==> src/rtl/regfile_controller.sv <==
// Write-port owner for the register file: post-reset zero sweep, destination
// scoreboard with RAW/overflow stall, and round-robin arbitration of two writebacks.
module regfile_controller #(
    parameter int NUM_REGS = 32,
    parameter int ADDR_W   = 5,
    parameter int DATA_W   = 32,
    parameter int CNT_W    = 2
) (
    input  logic              clock,
    input  logic              reset_n,
    output logic              init_done,

    input  logic              dec_valid,
    input  logic [ADDR_W-1:0] dec_rs1,
    input  logic              dec_use_rs1,
    input  logic [ADDR_W-1:0] dec_rs2,
    input  logic              dec_use_rs2,
    input  logic [ADDR_W-1:0] dec_rd,
    input  logic              dec_writes_rd,
    output logic              dec_issue,
    output logic              dec_stall,

    input  logic              wb0_valid,
    input  logic [ADDR_W-1:0] wb0_rd,
    input  logic [DATA_W-1:0] wb0_data,
    output logic              wb0_ready,

    input  logic              wb1_valid,
    input  logic [ADDR_W-1:0] wb1_rd,
    input  logic [DATA_W-1:0] wb1_data,
    output logic              wb1_ready,

    output logic [ADDR_W-1:0] rf_addr_rd,
    output logic [DATA_W-1:0] rf_data_rd,
    output logic              rf_write_enable,
    output logic              sb_error
);

    typedef enum logic {
        ST_CLEAR = 1'b0,
        ST_RUN   = 1'b1
    } state_t;

    localparam logic [CNT_W-1:0]  MAX_PEND = '1;
    localparam logic [ADDR_W-1:0] LAST_IDX = ADDR_W'(NUM_REGS - 1);

    state_t            state_q, state_d;
    logic [ADDR_W-1:0] clrIdx_q, clrIdx_d;
    logic [CNT_W-1:0]  pendCnt_q [NUM_REGS];
    logic [CNT_W-1:0]  pendCnt_d [NUM_REGS];
    logic              rrLast_q, rrLast_d;
    logic [ADDR_W-1:0] rfAddr_q, rfAddr_d;
    logic [DATA_W-1:0] rfData_q, rfData_d;
    logic              rfWe_q, rfWe_d;
    logic              sbError_q, sbError_d;

    logic              isRun;
    logic              rawHaz;
    logic              ovfHaz;
    logic              decIssue;
    logic              gnt0;
    logic              gnt1;
    logic              gntAny;
    logic [ADDR_W-1:0] gntRd;
    logic [DATA_W-1:0] gntData;

    assign isRun = (state_q == ST_RUN);

    // Hazards look only at the registered counts: a write granted this cycle does not unblock its readers yet.
    assign rawHaz = (dec_use_rs1 && (dec_rs1 != '0) && (pendCnt_q[dec_rs1] != '0)) ||
                    (dec_use_rs2 && (dec_rs2 != '0) && (pendCnt_q[dec_rs2] != '0));
    assign ovfHaz = dec_writes_rd && (dec_rd != '0) && (pendCnt_q[dec_rd] == MAX_PEND);

    assign decIssue = isRun && dec_valid && !rawHaz && !ovfHaz;

    // rrLast_q set means wb1 was granted most recently, so wb0 wins the next tie.
    assign gnt0    = isRun && wb0_valid && (!wb1_valid || rrLast_q);
    assign gnt1    = isRun && wb1_valid && (!wb0_valid || !rrLast_q);
    assign gntAny  = gnt0 || gnt1;
    assign gntRd   = gnt1 ? wb1_rd   : wb0_rd;
    assign gntData = gnt1 ? wb1_data : wb0_data;

    always_comb begin
        state_d  = state_q;
        clrIdx_d = clrIdx_q;
        rrLast_d = rrLast_q;
        rfAddr_d = rfAddr_q;
        rfData_d = rfData_q;
        rfWe_d   = 1'b0;
        case (state_q)
            ST_CLEAR: begin
                rfWe_d   = 1'b1;
                rfAddr_d = clrIdx_q;
                rfData_d = '0;
                clrIdx_d = clrIdx_q + ADDR_W'(1);
                if (clrIdx_q == LAST_IDX) begin
                    state_d = ST_RUN;
                end
            end
            ST_RUN: begin
                if (gntAny) begin
                    rrLast_d = gnt1;
                    if (gntRd != '0) begin
                        rfWe_d   = 1'b1;
                        rfAddr_d = gntRd;
                        rfData_d = gntData;
                    end
                end
            end
            default: begin
                state_d = ST_CLEAR;
            end
        endcase
    end

    // A simultaneous issue and writeback to the same register cancel out.
    always_comb begin
        sbError_d = sbError_q;
        for (int i = 0; i < NUM_REGS; i++) begin
            pendCnt_d[i] = pendCnt_q[i];
        end
        for (int i = 1; i < NUM_REGS; i++) begin
            logic incr;
            logic decr;
            incr = decIssue && dec_writes_rd && (dec_rd == ADDR_W'(i));
            decr = gntAny && (gntRd == ADDR_W'(i));
            if (decr && (pendCnt_q[i] == '0)) begin
                sbError_d = 1'b1;
            end
            if (incr && !decr) begin
                pendCnt_d[i] = pendCnt_q[i] + CNT_W'(1);
            end else if (decr && !incr && (pendCnt_q[i] != '0)) begin
                pendCnt_d[i] = pendCnt_q[i] - CNT_W'(1);
            end
        end
    end

    always_ff @(posedge clock or negedge reset_n) begin
        if (!reset_n) begin
            state_q   <= ST_CLEAR;
            clrIdx_q  <= ADDR_W'(1);
            rrLast_q  <= 1'b1;
            rfAddr_q  <= '0;
            rfData_q  <= '0;
            rfWe_q    <= 1'b0;
            sbError_q <= 1'b0;
            for (int i = 0; i < NUM_REGS; i++) begin
                pendCnt_q[i] <= '0;
            end
        end else begin
            state_q   <= state_d;
            clrIdx_q  <= clrIdx_d;
            rrLast_q  <= rrLast_d;
            rfAddr_q  <= rfAddr_d;
            rfData_q  <= rfData_d;
            rfWe_q    <= rfWe_d;
            sbError_q <= sbError_d;
            for (int i = 0; i < NUM_REGS; i++) begin
                pendCnt_q[i] <= pendCnt_d[i];
            end
        end
    end

    assign init_done       = isRun;
    assign dec_issue       = decIssue;
    assign dec_stall       = !isRun || (dec_valid && !decIssue);
    assign wb0_ready       = gnt0;
    assign wb1_ready       = gnt1;
    assign rf_addr_rd      = rfAddr_q;
    assign rf_data_rd      = rfData_q;
    assign rf_write_enable = rfWe_q;
    assign sb_error        = sbError_q;

endmodule

==> config.mk <==
export PLATFORM = asap7
export DESIGN_NAME = regfile_controller
export DESIGN_NICKNAME = d
export VERILOG_FILES = /design/src/rtl/regfile_controller.sv
export SDC_FILE = /design/constraint.sdc
export NUM_CORES = 1
export LEC_CHECK = 0
export ABC_CLOCK_PERIOD_IN_PS = 430
export BUFFER_PORTS_ARGS = -buffer_cell BUFx2_ASAP7_75t_R
export CAP_MARGIN = 20
export CELL_PAD_IN_SITES_DETAIL_PLACEMENT = 1
export CELL_PAD_IN_SITES_GLOBAL_PLACEMENT = 1
export CORE_ASPECT_RATIO = 0.75
export CORE_MARGIN = 1
export CORE_UTILIZATION = 43
export CORNER = TC
export CTS_BUF_LIST = BUFx4_ASAP7_75t_R
export DETAILED_ROUTE_END_ITERATION = 12
export HOLD_SLACK_MARGIN = 3.0
export PLACE_DENSITY = 0.92
export SYNTH_ARGS = -nofsm -noshare
export SYNTH_HDL_FRONTEND = slang
export SYNTH_SLANG_ARGS = --single-unit
==> constraint.sdc <==
# times in ps, capacitances in fF
create_clock -name clock -period 430 [get_ports clock]
set_input_delay 64.5 -clock clock [delete_from_list [all_inputs] [get_ports clock]]
set_output_delay 64.5 -clock clock [all_outputs]
set_load 2 [all_outputs]
# After elaboration in Yosys (flattened, before gate mapping)
# Index checks and enable logic that the tools add are counted.
# W data, S select, Z words.
# totals
register_bits	108
in_bits	97
# op_classes
bitwise	4
n_eq_ne	66
add_sub_neg	63
reduce_logical	377
mux	115
magnitude_cmp	3
# ops
op	count
$logic_and A1 B1 Y1	201
$eq A5 B5 Y1 const B	33
$mux W2	68
$reduce_bool A2 Y1	64
$mux W32	3
$eq A5 B4 Y1 const B	16
$logic_not A1 Y1	69
$pmux W32 S2	1
$add A2 B1 Y2 const B	31
$logic_not A2 Y1	31
$sub A2 B1 Y2 const B	31
$eq A5 B3 Y1 const B	8
$mux W1	35
$reduce_bool A31 Y1	1
$bmux W2 S5	3
$eq A5 B2 Y1 const B	4
$reduce_bool A5 Y1	4
$ge A6 B6 Y1 const B	3
$not A5 Y6	3
$mux W5	3
$eq A5 B1 Y1 const B	2
$pmux W5 S2	1
$add A5 B1 Y5 const B	1
$logic_or A1 B1 Y1	5
5 further kinds	7

# Logic depth before layout (Yosys ltp)
# Gate-level depths: netlist of run 1.
# depth
word_depth	38
depth_mapped	13
depth_no_buf	10

# Least setup slack after synthesis of run 1
# No wires, ideal clock.
# synth_timing
kind	input -> output
start	input port dec_rd[3]
end	output port dec_stall
setup_slack_ps	-8.7
arrival_time_ps	374.2
path_stages	11
t_required_ps	365.5
cell_sequence	BUFx2 INVx1 BUFx2 OR3x1 AND5x1 OAI21x1 AND2x2 NAND2x1 BUFx3 BUFx3 AO21x1
# synth_between
elab_chain_cells	11
elab_cells_between_ends	13
cone_classes	1 x eq/ne; 3 x mux; 1 x bitwise; 8 x reduce/logical
# synth_rtl
element	line_no	rtl
start, declared	18	input logic [ADDR_W-1:0] dec_rd,
$not A5 Y6 (implied by the code)	72	assign ovfHaz = dec_writes_rd && (dec_rd != '0) && (pendCnt_q[dec_rd] == MAX_PEND);
$bmux W2 S5	72	
$mux W2 (implied by the code) (2 in a row)	72	
$eq A2 B2 Y1	72	
$logic_and A1 B1 Y1 (*)	72	
$logic_not A1 Y1 (*)	74	assign decIssue = isRun && dec_valid && !rawHaz && !ovfHaz;
$logic_and A1 B1 Y1 (*)	74	
$logic_not A1 Y1 (*)	166	assign dec_stall = !isRun || (dec_valid && !decIssue);
$logic_and A1 B1 Y1 (*)	166	
$logic_or A1 B1 Y1 (*)	166	
end, declared	21	output logic dec_stall,
# Mark *: on every way between the ends. The rest lies on a longest branch, timed or not. The select of a mux whose other input is x is not followed.

# Final worst setup path of run 1
# layout_timing
start	register pendCnt_q[16] (netlist bit)
end	output port dec_stall
# layout_between
elab_chain_cells	12
elab_cells_between_ends	23
cone_classes	1 x eq/ne; 9 x mux; 13 x reduce/logical
# layout_rtl
element	line_no	rtl
start, declared	49	logic [CNT_W-1:0] pendCnt_q [NUM_REGS];
start signal, assigned by index	159	pendCnt_q[i] <= pendCnt_d[i];
$bmux W2 S5, on equally long branches	70, 71	
$mux W2, on equally long branches (2 in a row)	70, 71	
$reduce_bool A2 Y1, on equally long branches	70, 71	
$logic_and A1 B1 Y1, on equally long branches	70, 71	
$logic_or A1 B1 Y1	70	assign rawHaz = (dec_use_rs1 && (dec_rs1 != '0) && (pendCnt_q[dec_rs1] != '0)) ||
$logic_not A1 Y1	74	
$logic_and A1 B1 Y1	74	
$logic_and A1 B1 Y1 (*)	74	
$logic_not A1 Y1 (*)	166	
$logic_and A1 B1 Y1 (*)	166	
$logic_or A1 B1 Y1 (*)	166	
# Marked as above.

==> results of run 1 <==
cells by family after synthesis:
logic type	share of synthesized area
buffers and inverters	0.08798
DFF	0.2962
other	0.0003165
and+or+nand+nor	0.3163
AOI/OAI and AO/OA	0.2802
xor gates and xnor gates	0.01899
cell usage in the layout (no fill, tap or decap), types with 39 or more instances in the layout:
| master | n |
|---|---|
| AND2x2 | 63 |
| AND3x1 | 58 |
| AO21x1 | 83 |
| AO22x1 | 41 |
| BUFx2 | 138 |
| BUFx3 | 125 |
| DFFASRHQNx1 | 108 |
| INVx1 | 124 |
| NAND2x1 | 123 |
| NOR2x1 | 63 |
| OA211x2 | 50 |
| OR3x1 | 39 |
| TIEHIx1 | 108 |
registers in the layout, summed over array words and instances (netlist names):
register         count
rf_addr_rd           5
rf_write_enable      1
sb_error             1
rrLast_q             1
rf_data_rd          32
init_done            1
pendCnt_q           62
clrIdx_q             5
path summary, 6_finish.rpt:
kind	slack, ps	start	endpoint	cells after the start
hold reg to reg	62	pendCnt_q[53]$_DFFE_PN0P_	pendCnt_q[53]$_DFFE_PN0P_	1
setup / recovery	-60	pendCnt_q[16]$_DFFE_PN0P_	dec_stall	11
hold / removal	16	reset_n	rf_data_rd[30]$_DFFE_PN0P_	2
max in group asynchronous	286	reset_n	pendCnt_q[31]$_DFFE_PN0P_	3
setup reg to reg	-30	pendCnt_q[16]$_DFFE_PN0P_	pendCnt_q[18]$_DFFE_PN0P_	12
min in group clock	21	wb0_data[22]	rf_data_rd[22]$_DFFE_PN0P_	3
per-layer routing:
layer,up-vias,share of wire,track usage
M7,-,0,0
M6,2,0.00059,0
M5,6,0.051,0.03438
M4,277,0.17,0.05339
M3,1415,0.48,0.2720
M2,7280,0.30,0.3031
M1,4505,-,-
layout make-up:
type                       count  area (µm²)  area share
clock buffer                   9      0.9185    0.005334
multi-input combinational    791       86.93      0.5048
sequential                   108       40.94      0.2378
tie                          108       4.724     0.02743
tap                          114       3.324     0.01931
clock inverter                 6       1.079    0.006266
timing repair buffer         308       28.61      0.1661
inverter                     128       5.672     0.03294
critical path: cells and delay by family, from the launching register on:
kind	cells	cell delay [ps]
flip-flops	1	84
AND/OR/NAND/NOR	5	114
buffers and inverters	3	70
AO/OA/AOI/OAI	3	80
stage by stage:
step	cell area, µm²	setup WS (ps)	TNS [ps]	std cells	total power [W]
6_report	172.2	-60.40	-807.3	1572	0.001050
5_1_grt	172.2	-68.82	-975.7	1572	0.001070
4_1_cts	168.0	-52.04	-109.7	1556	0.001003
3_5_place_dp	164.1	-34.14	-887.5	1530	0.0008318
3_3_place_gp	164.1	-24.68	-534.7	1530	0.0008205
2_1_floorplan	143.0	1.838	0	1211	0.0006764
power groups by stage:
| stage | clock, W | combinational (W) | sequential, W |
|---|---|---|---|
| 2_1_floorplan | 0 | 0.000314 | 0.000362 |
| 3_3_place_gp | 0 | 0.000463 | 0.000357 |
| 3_5_place_dp | 0 | 0.000472 | 0.000359 |
| 4_1_cts | 0.000166 | 0.000486 | 0.000351 |
| 5_1_grt | 0.000174 | 0.000540 | 0.000356 |
| 6_report | 0.000167 | 0.000529 | 0.000354 |
repair_timing:
action / in CTS / in global routing
gates cloned: 1 / 2
endpoints found under the setup margin: 12 / 37
hold endpoints to repair: 0 / 6
gates resized for setup: 18 / 32
hold buffers: 0 / 1
setup buffers: 10 / 15
pin swaps: 21 / 31
==> flow_summary.toml, run 1 <==
[final_layout]
layout.nets = 1551
diodes = 0
fill_cells = 2232
post-route-util = 0.5424
syn_to_final_growth_pct = 24.59
layout-drive-gt1-share = 0.3800

[cts]
numCtsBuffers = 9
tritoncts = "built"
insertion_delay_ps = 75
clkTransAtPathRegs_ps = 39
cts_sinks = 108
cts_root_buffer = "BUFx4"
htreeDepth = 3
clock_path_buffers = 2

[route]
wire_per_inst_um = 3.232
drt_wl_total_mm = 5.080
wl_m2_mm = 1.540
vias = 13490
drt-pass1-iter-count = 4
drc = 0
wl_m4_um = 845
wl_m3_mm = 2.433
drtIter0Drc = 402
via_per_inst = 8.578
ant_nets = 0

[sta]
fmax_mhz = 2039
setup_violations = 57
finalHoldViolCount = 0
finalClockSkew_ps = 7.912
fin_crit_ps = 490.4
hold_ws_ps = 16.37
fin_crit_sh = 1.140
rsz0062_at_grt = "yes"
tightest_slew_ps = 136.5
maxSlewViolCount = 0
fin_ws_ps = -60.40
relSlewSlack = 0.5733

[yosys]
synth-seq-cells = 108
yosys_warnings = 1
synth_top_cell_area_share = 0.2962
synth_flop_cell = "DFFASRHQNx1"
synthTopCellsByArea = "DFFASRHQNx1, NAND2x1, AO21x1"
yosysUniqueCellTypes = 51
synth.cell_area_um2 = 138.2
synth_common_cells = "INVx1, NAND2x1, DFFASRHQNx1"
seq_area_frac_synth = 0.2962
postSynthCellCount = 1104
synth_most_common_cell = "INVx1"
syn_area_per_cell_um2 = 0.1252
yosysTopAreaCell = "DFFASRHQNx1"
async_flop_share = 1.000

[power]
pwr_density_cell_nw_per_um2 = 6098
p_switching_w = 0.0004562
p_sw_frac = 0.4345
peakVddDrop_uv = 2145
p_leak_nw = 141.0
p_int_w = 0.0005936
pwr-share-comb = 0.504
seqPwrFrac = 0.337
clock_power_share = 0.159

[run_status]
violations = "negative setup slack"
outcome = "finished with violations"

[global_route]
grt_max_degree = 44
grt_pass1_wl_mm = 6.695
grt_pass1_vias = 11920
grt_overflow = 0
grtUsageTotal = 0.1355

[placement]
place_hpwl_mm = 3.508
gp_congestion = 0.6689
portBuffers = 140

[die]
die_y_um = 17.53
coreArea_um2 = 317.5
num_rows = 57
start_util = 0.4353
die_w_um = 22.70
fp.dieArea_um2 = 397.9
num_io_pins = 141

[setup_path]
critPathCaptureType = "output pin"
required_ps = 366
crit_path_max_incr_delay_ps = 84
path_common_cell = "BUFx6f"
cp_slowest_cell = "DFFASRHQNx1"
critical_path.startpoint_type = "flip-flop"
arrival_ps = 426
path_class = "reg -> out"
critPathMaxFanout = 3
path_cells = "BUFx6f, NAND2x1, OA211x2, OR3x1, AND5x1, AOI211x1, AND2x4, NAND2x2, BUFx6f, AO21x1, BUFx3"

[job]
drv_cap = 0

[hold_path]
hold_path.class = "in -> async"
(Power assumes the default switching activity.)
==> inputs of run 2 (changes only) <==
--- a/config.mk
+++ b/config.mk
@@ -16,6 +16,7 @@
 export CORNER = TC
 export CTS_BUF_LIST = BUFx4_ASAP7_75t_R
 export DETAILED_ROUTE_END_ITERATION = 12
+export GPL_TIMING_DRIVEN = 0
 export HOLD_SLACK_MARGIN = 3.0
 export PLACE_DENSITY = 0.92
 export SYNTH_ARGS = -nofsm -noshare
==> run 2 against run 1 <==
The run still ends with negative setup slack unresolved. Clock skew down 0.50 ps. Via count about the same. Maximum frequency down 4.4%. Clock power about the same. Sequential power about the same. Non-clock buffer count down 4. Clock-buffer cell count unchanged. Sequential share of layout area down 0.26 points. Worst hold slack worse by 6.2 ps. Critical path depth unchanged. Final area up 1.1%. Die area unchanged. Critical path type unchanged. Critical endpoint unchanged. Largest cell class unchanged.
==> flow_summary.toml, run 2 (same netlist as run 1, synthesis figures left out) <==
[run_status]
outcome = "finished with violations"
violations = "negative setup slack"

[placement]
place_hpwl_mm = 3.449
portBuffers = 136
gp_congestion = 0.6690
dp_cells = 1463

[final_layout]
layout_commonest_cell = "BUFx2"
regMostFlops = "pendCnt_q"
diodes = 0
layout_common_cells = "BUFx2, INVx1, NAND2x1"
layout.nets = 1547
largest_reg_flops = 62
layout-drive-gt1-share = 0.3924
syn_to_final_growth_pct = 25.97
finalNonFillerCells = 1569

[setup_path]
critical_path.startpoint_type = "flip-flop"
path_class = "reg -> out"
critPathCaptureType = "output pin"
required_ps = 366
arrival_ps = 448
path_cells = "NAND2x1, AND3x1, OR4x1, AO31x2, OA211x2, AOI21x1, NAND2x2, BUFx6f, BUFx12f, AO21x1, BUFx3"
crit_path_max_incr_delay_ps = 89
cp_slowest_cell = "DFFASRHQNx1"
critPathMaxFanout = 6

[die]
num_rows = 57
num_io_pins = 141
die_w_um = 22.70
die_y_um = 17.53
coreArea_um2 = 317.5
start_util = 0.4353
fp.dieArea_um2 = 397.9

[route]
via_per_inst = 8.597
drc = 0
ant_nets = 0
vias = 13490
drt_wl_total_mm = 5.137
wl_m2_mm = 1.483
wire_per_inst_um = 3.274
wl_m3_mm = 2.391
drtIter0Drc = 415
wl_m4_um = 944
drt-pass1-iter-count = 4

[global_route]
grt_max_degree = 44
grtUsageTotal = 0.1389
grt_pass1_wl_mm = 6.810
grt_pass1_vias = 12030
grt_overflow = 0

[sta]
maxSlewViolCount = 0
relSlewSlack = 0.6362
finalHoldViolCount = 0
setup_violations = 56
rsz0062_at_grt = "yes"
tightest_slew_ps = 116.4
fmax_mhz = 1950
setup_tns_ps = -894.8
fin_crit_sh = 1.192
fin_ws_ps = -82.75
finalClockSkew_ps = 7.408
fin_crit_ps = 512.7

[cts]
htreeDepth = 3
cts_root_buffer = "BUFx4"
numCtsBuffers = 9
insertion_delay_ps = 76
clock_path_buffers = 2
clkTransAtPathRegs_ps = 34
cts_sinks = 108
tritoncts = "built"

[power]
peakVddDrop_uv = 2233
p_leak_nw = 141.2
power_w = 0.001056
pwr_density_cell_nw_per_um2 = 6064

[hold_path]
hold_path.class = "in -> async"

[job]
drv_cap = 0
==> run 2: cell count changes in the layout (fill, tap and decap cells not counted), moves of 3 or more <==
cell     change
AND5x1      -11
AND5x2      +11
AO22x1       -3
AO22x2       +3
BUFx2       +36
BUFx3       -39
BUFx4f       +3
BUFx6f       -6
NAND2x1      -6
NAND2x2      +6
==> run 2: critical path: cells and delay by family, from the launching register on <==
family          cells  cell delay (ps)
compound gates      4              108
flops               1               89
simple gates        4              110
buf+inv             3               59
==> run 2: area by class of cell <==
cell class / instances / area [µm²]
multi-input cells: 791 / 89.40
repair buffers: 228 / 20.02
clock buffers: 9 / 0.9185
tie cells: 108 / 4.724
flip-flops and latches: 108 / 40.94
plain buffers: 76 / 7.975
clock inverters: 7 / 1.108
fillers: 2246 / 143.4
inverters: 128 / 5.686
well taps: 114 / 3.324
==> run 2: path summary, 6_finish.rpt <==
| kind | slack (ps) | cells after the start | endpoint | startpoint |
|---|---|---|---|---|
| max | -83 | 11 | dec_stall | pendCnt_q[59]$_DFFE_PN0P_ |
| min | 10 | 2 | rf_data_rd[2]$_DFFE_PN0P_ | reset_n |
| max reg2reg | -28 | 12 | pendCnt_q[8]$_DFFE_PN0P_ | pendCnt_q[59]$_DFFE_PN0P_ |
| min reg2reg | 62 | 1 | pendCnt_q[31]$_DFFE_PN0P_ | pendCnt_q[31]$_DFFE_PN0P_ |
| max in group asynchronous | 318 | 3 | clrIdx_q[0]$_DFFE_PN1N_ | reset_n |
| min in group clock | 21 | 3 | rf_data_rd[4]$_DFFE_PN0P_ | wb0_data[4] |
==> run 2: layer usage <==
layer  vias up  part of all wire  track usage
M4         338              0.18      0.07252
M3        1460              0.47       0.2712
M1        4501                 -            -
M5          17             0.058      0.04181
M2        7173              0.29       0.2973
M7           -                 0            0
M6           0            0.0035            0
==> run 2: repair_timing <==
action                                  4_1_cts  5_1_grt
setup buffers                                62       23
endpoints found under the setup margin       77       82
gates cloned                                  4        3
endpoints found under the hold margin        16        0
gates resized for setup                      78       34
pin swaps                                    38       34
hold buffers                                  1        0
==> run 2: where the power goes <==
part           switching [W]  leakage [nW]  internal (W)  total, W
logic               0.000295           121      0.000242  0.000537
registers          0.0000510          18.5      0.000302  0.000353
clock network       0.000117          1.97     0.0000486  0.000165
==> run 2: stage by stage <==
stage,util,cell area [µm²],worst slack (ps),hold WS [ps]
after global routing,0.5484,174.1,-94.69,5.683
after CTS,0.5354,170.0,-76.78,12.54
after floorplan,-,143.0,1.838,37.83
after global placement,0.4920,156.2,-93.56,61.45
after detailed placement,0.4948,157.1,-95.19,62.30
final,0.5484,174.1,-82.75,10.19
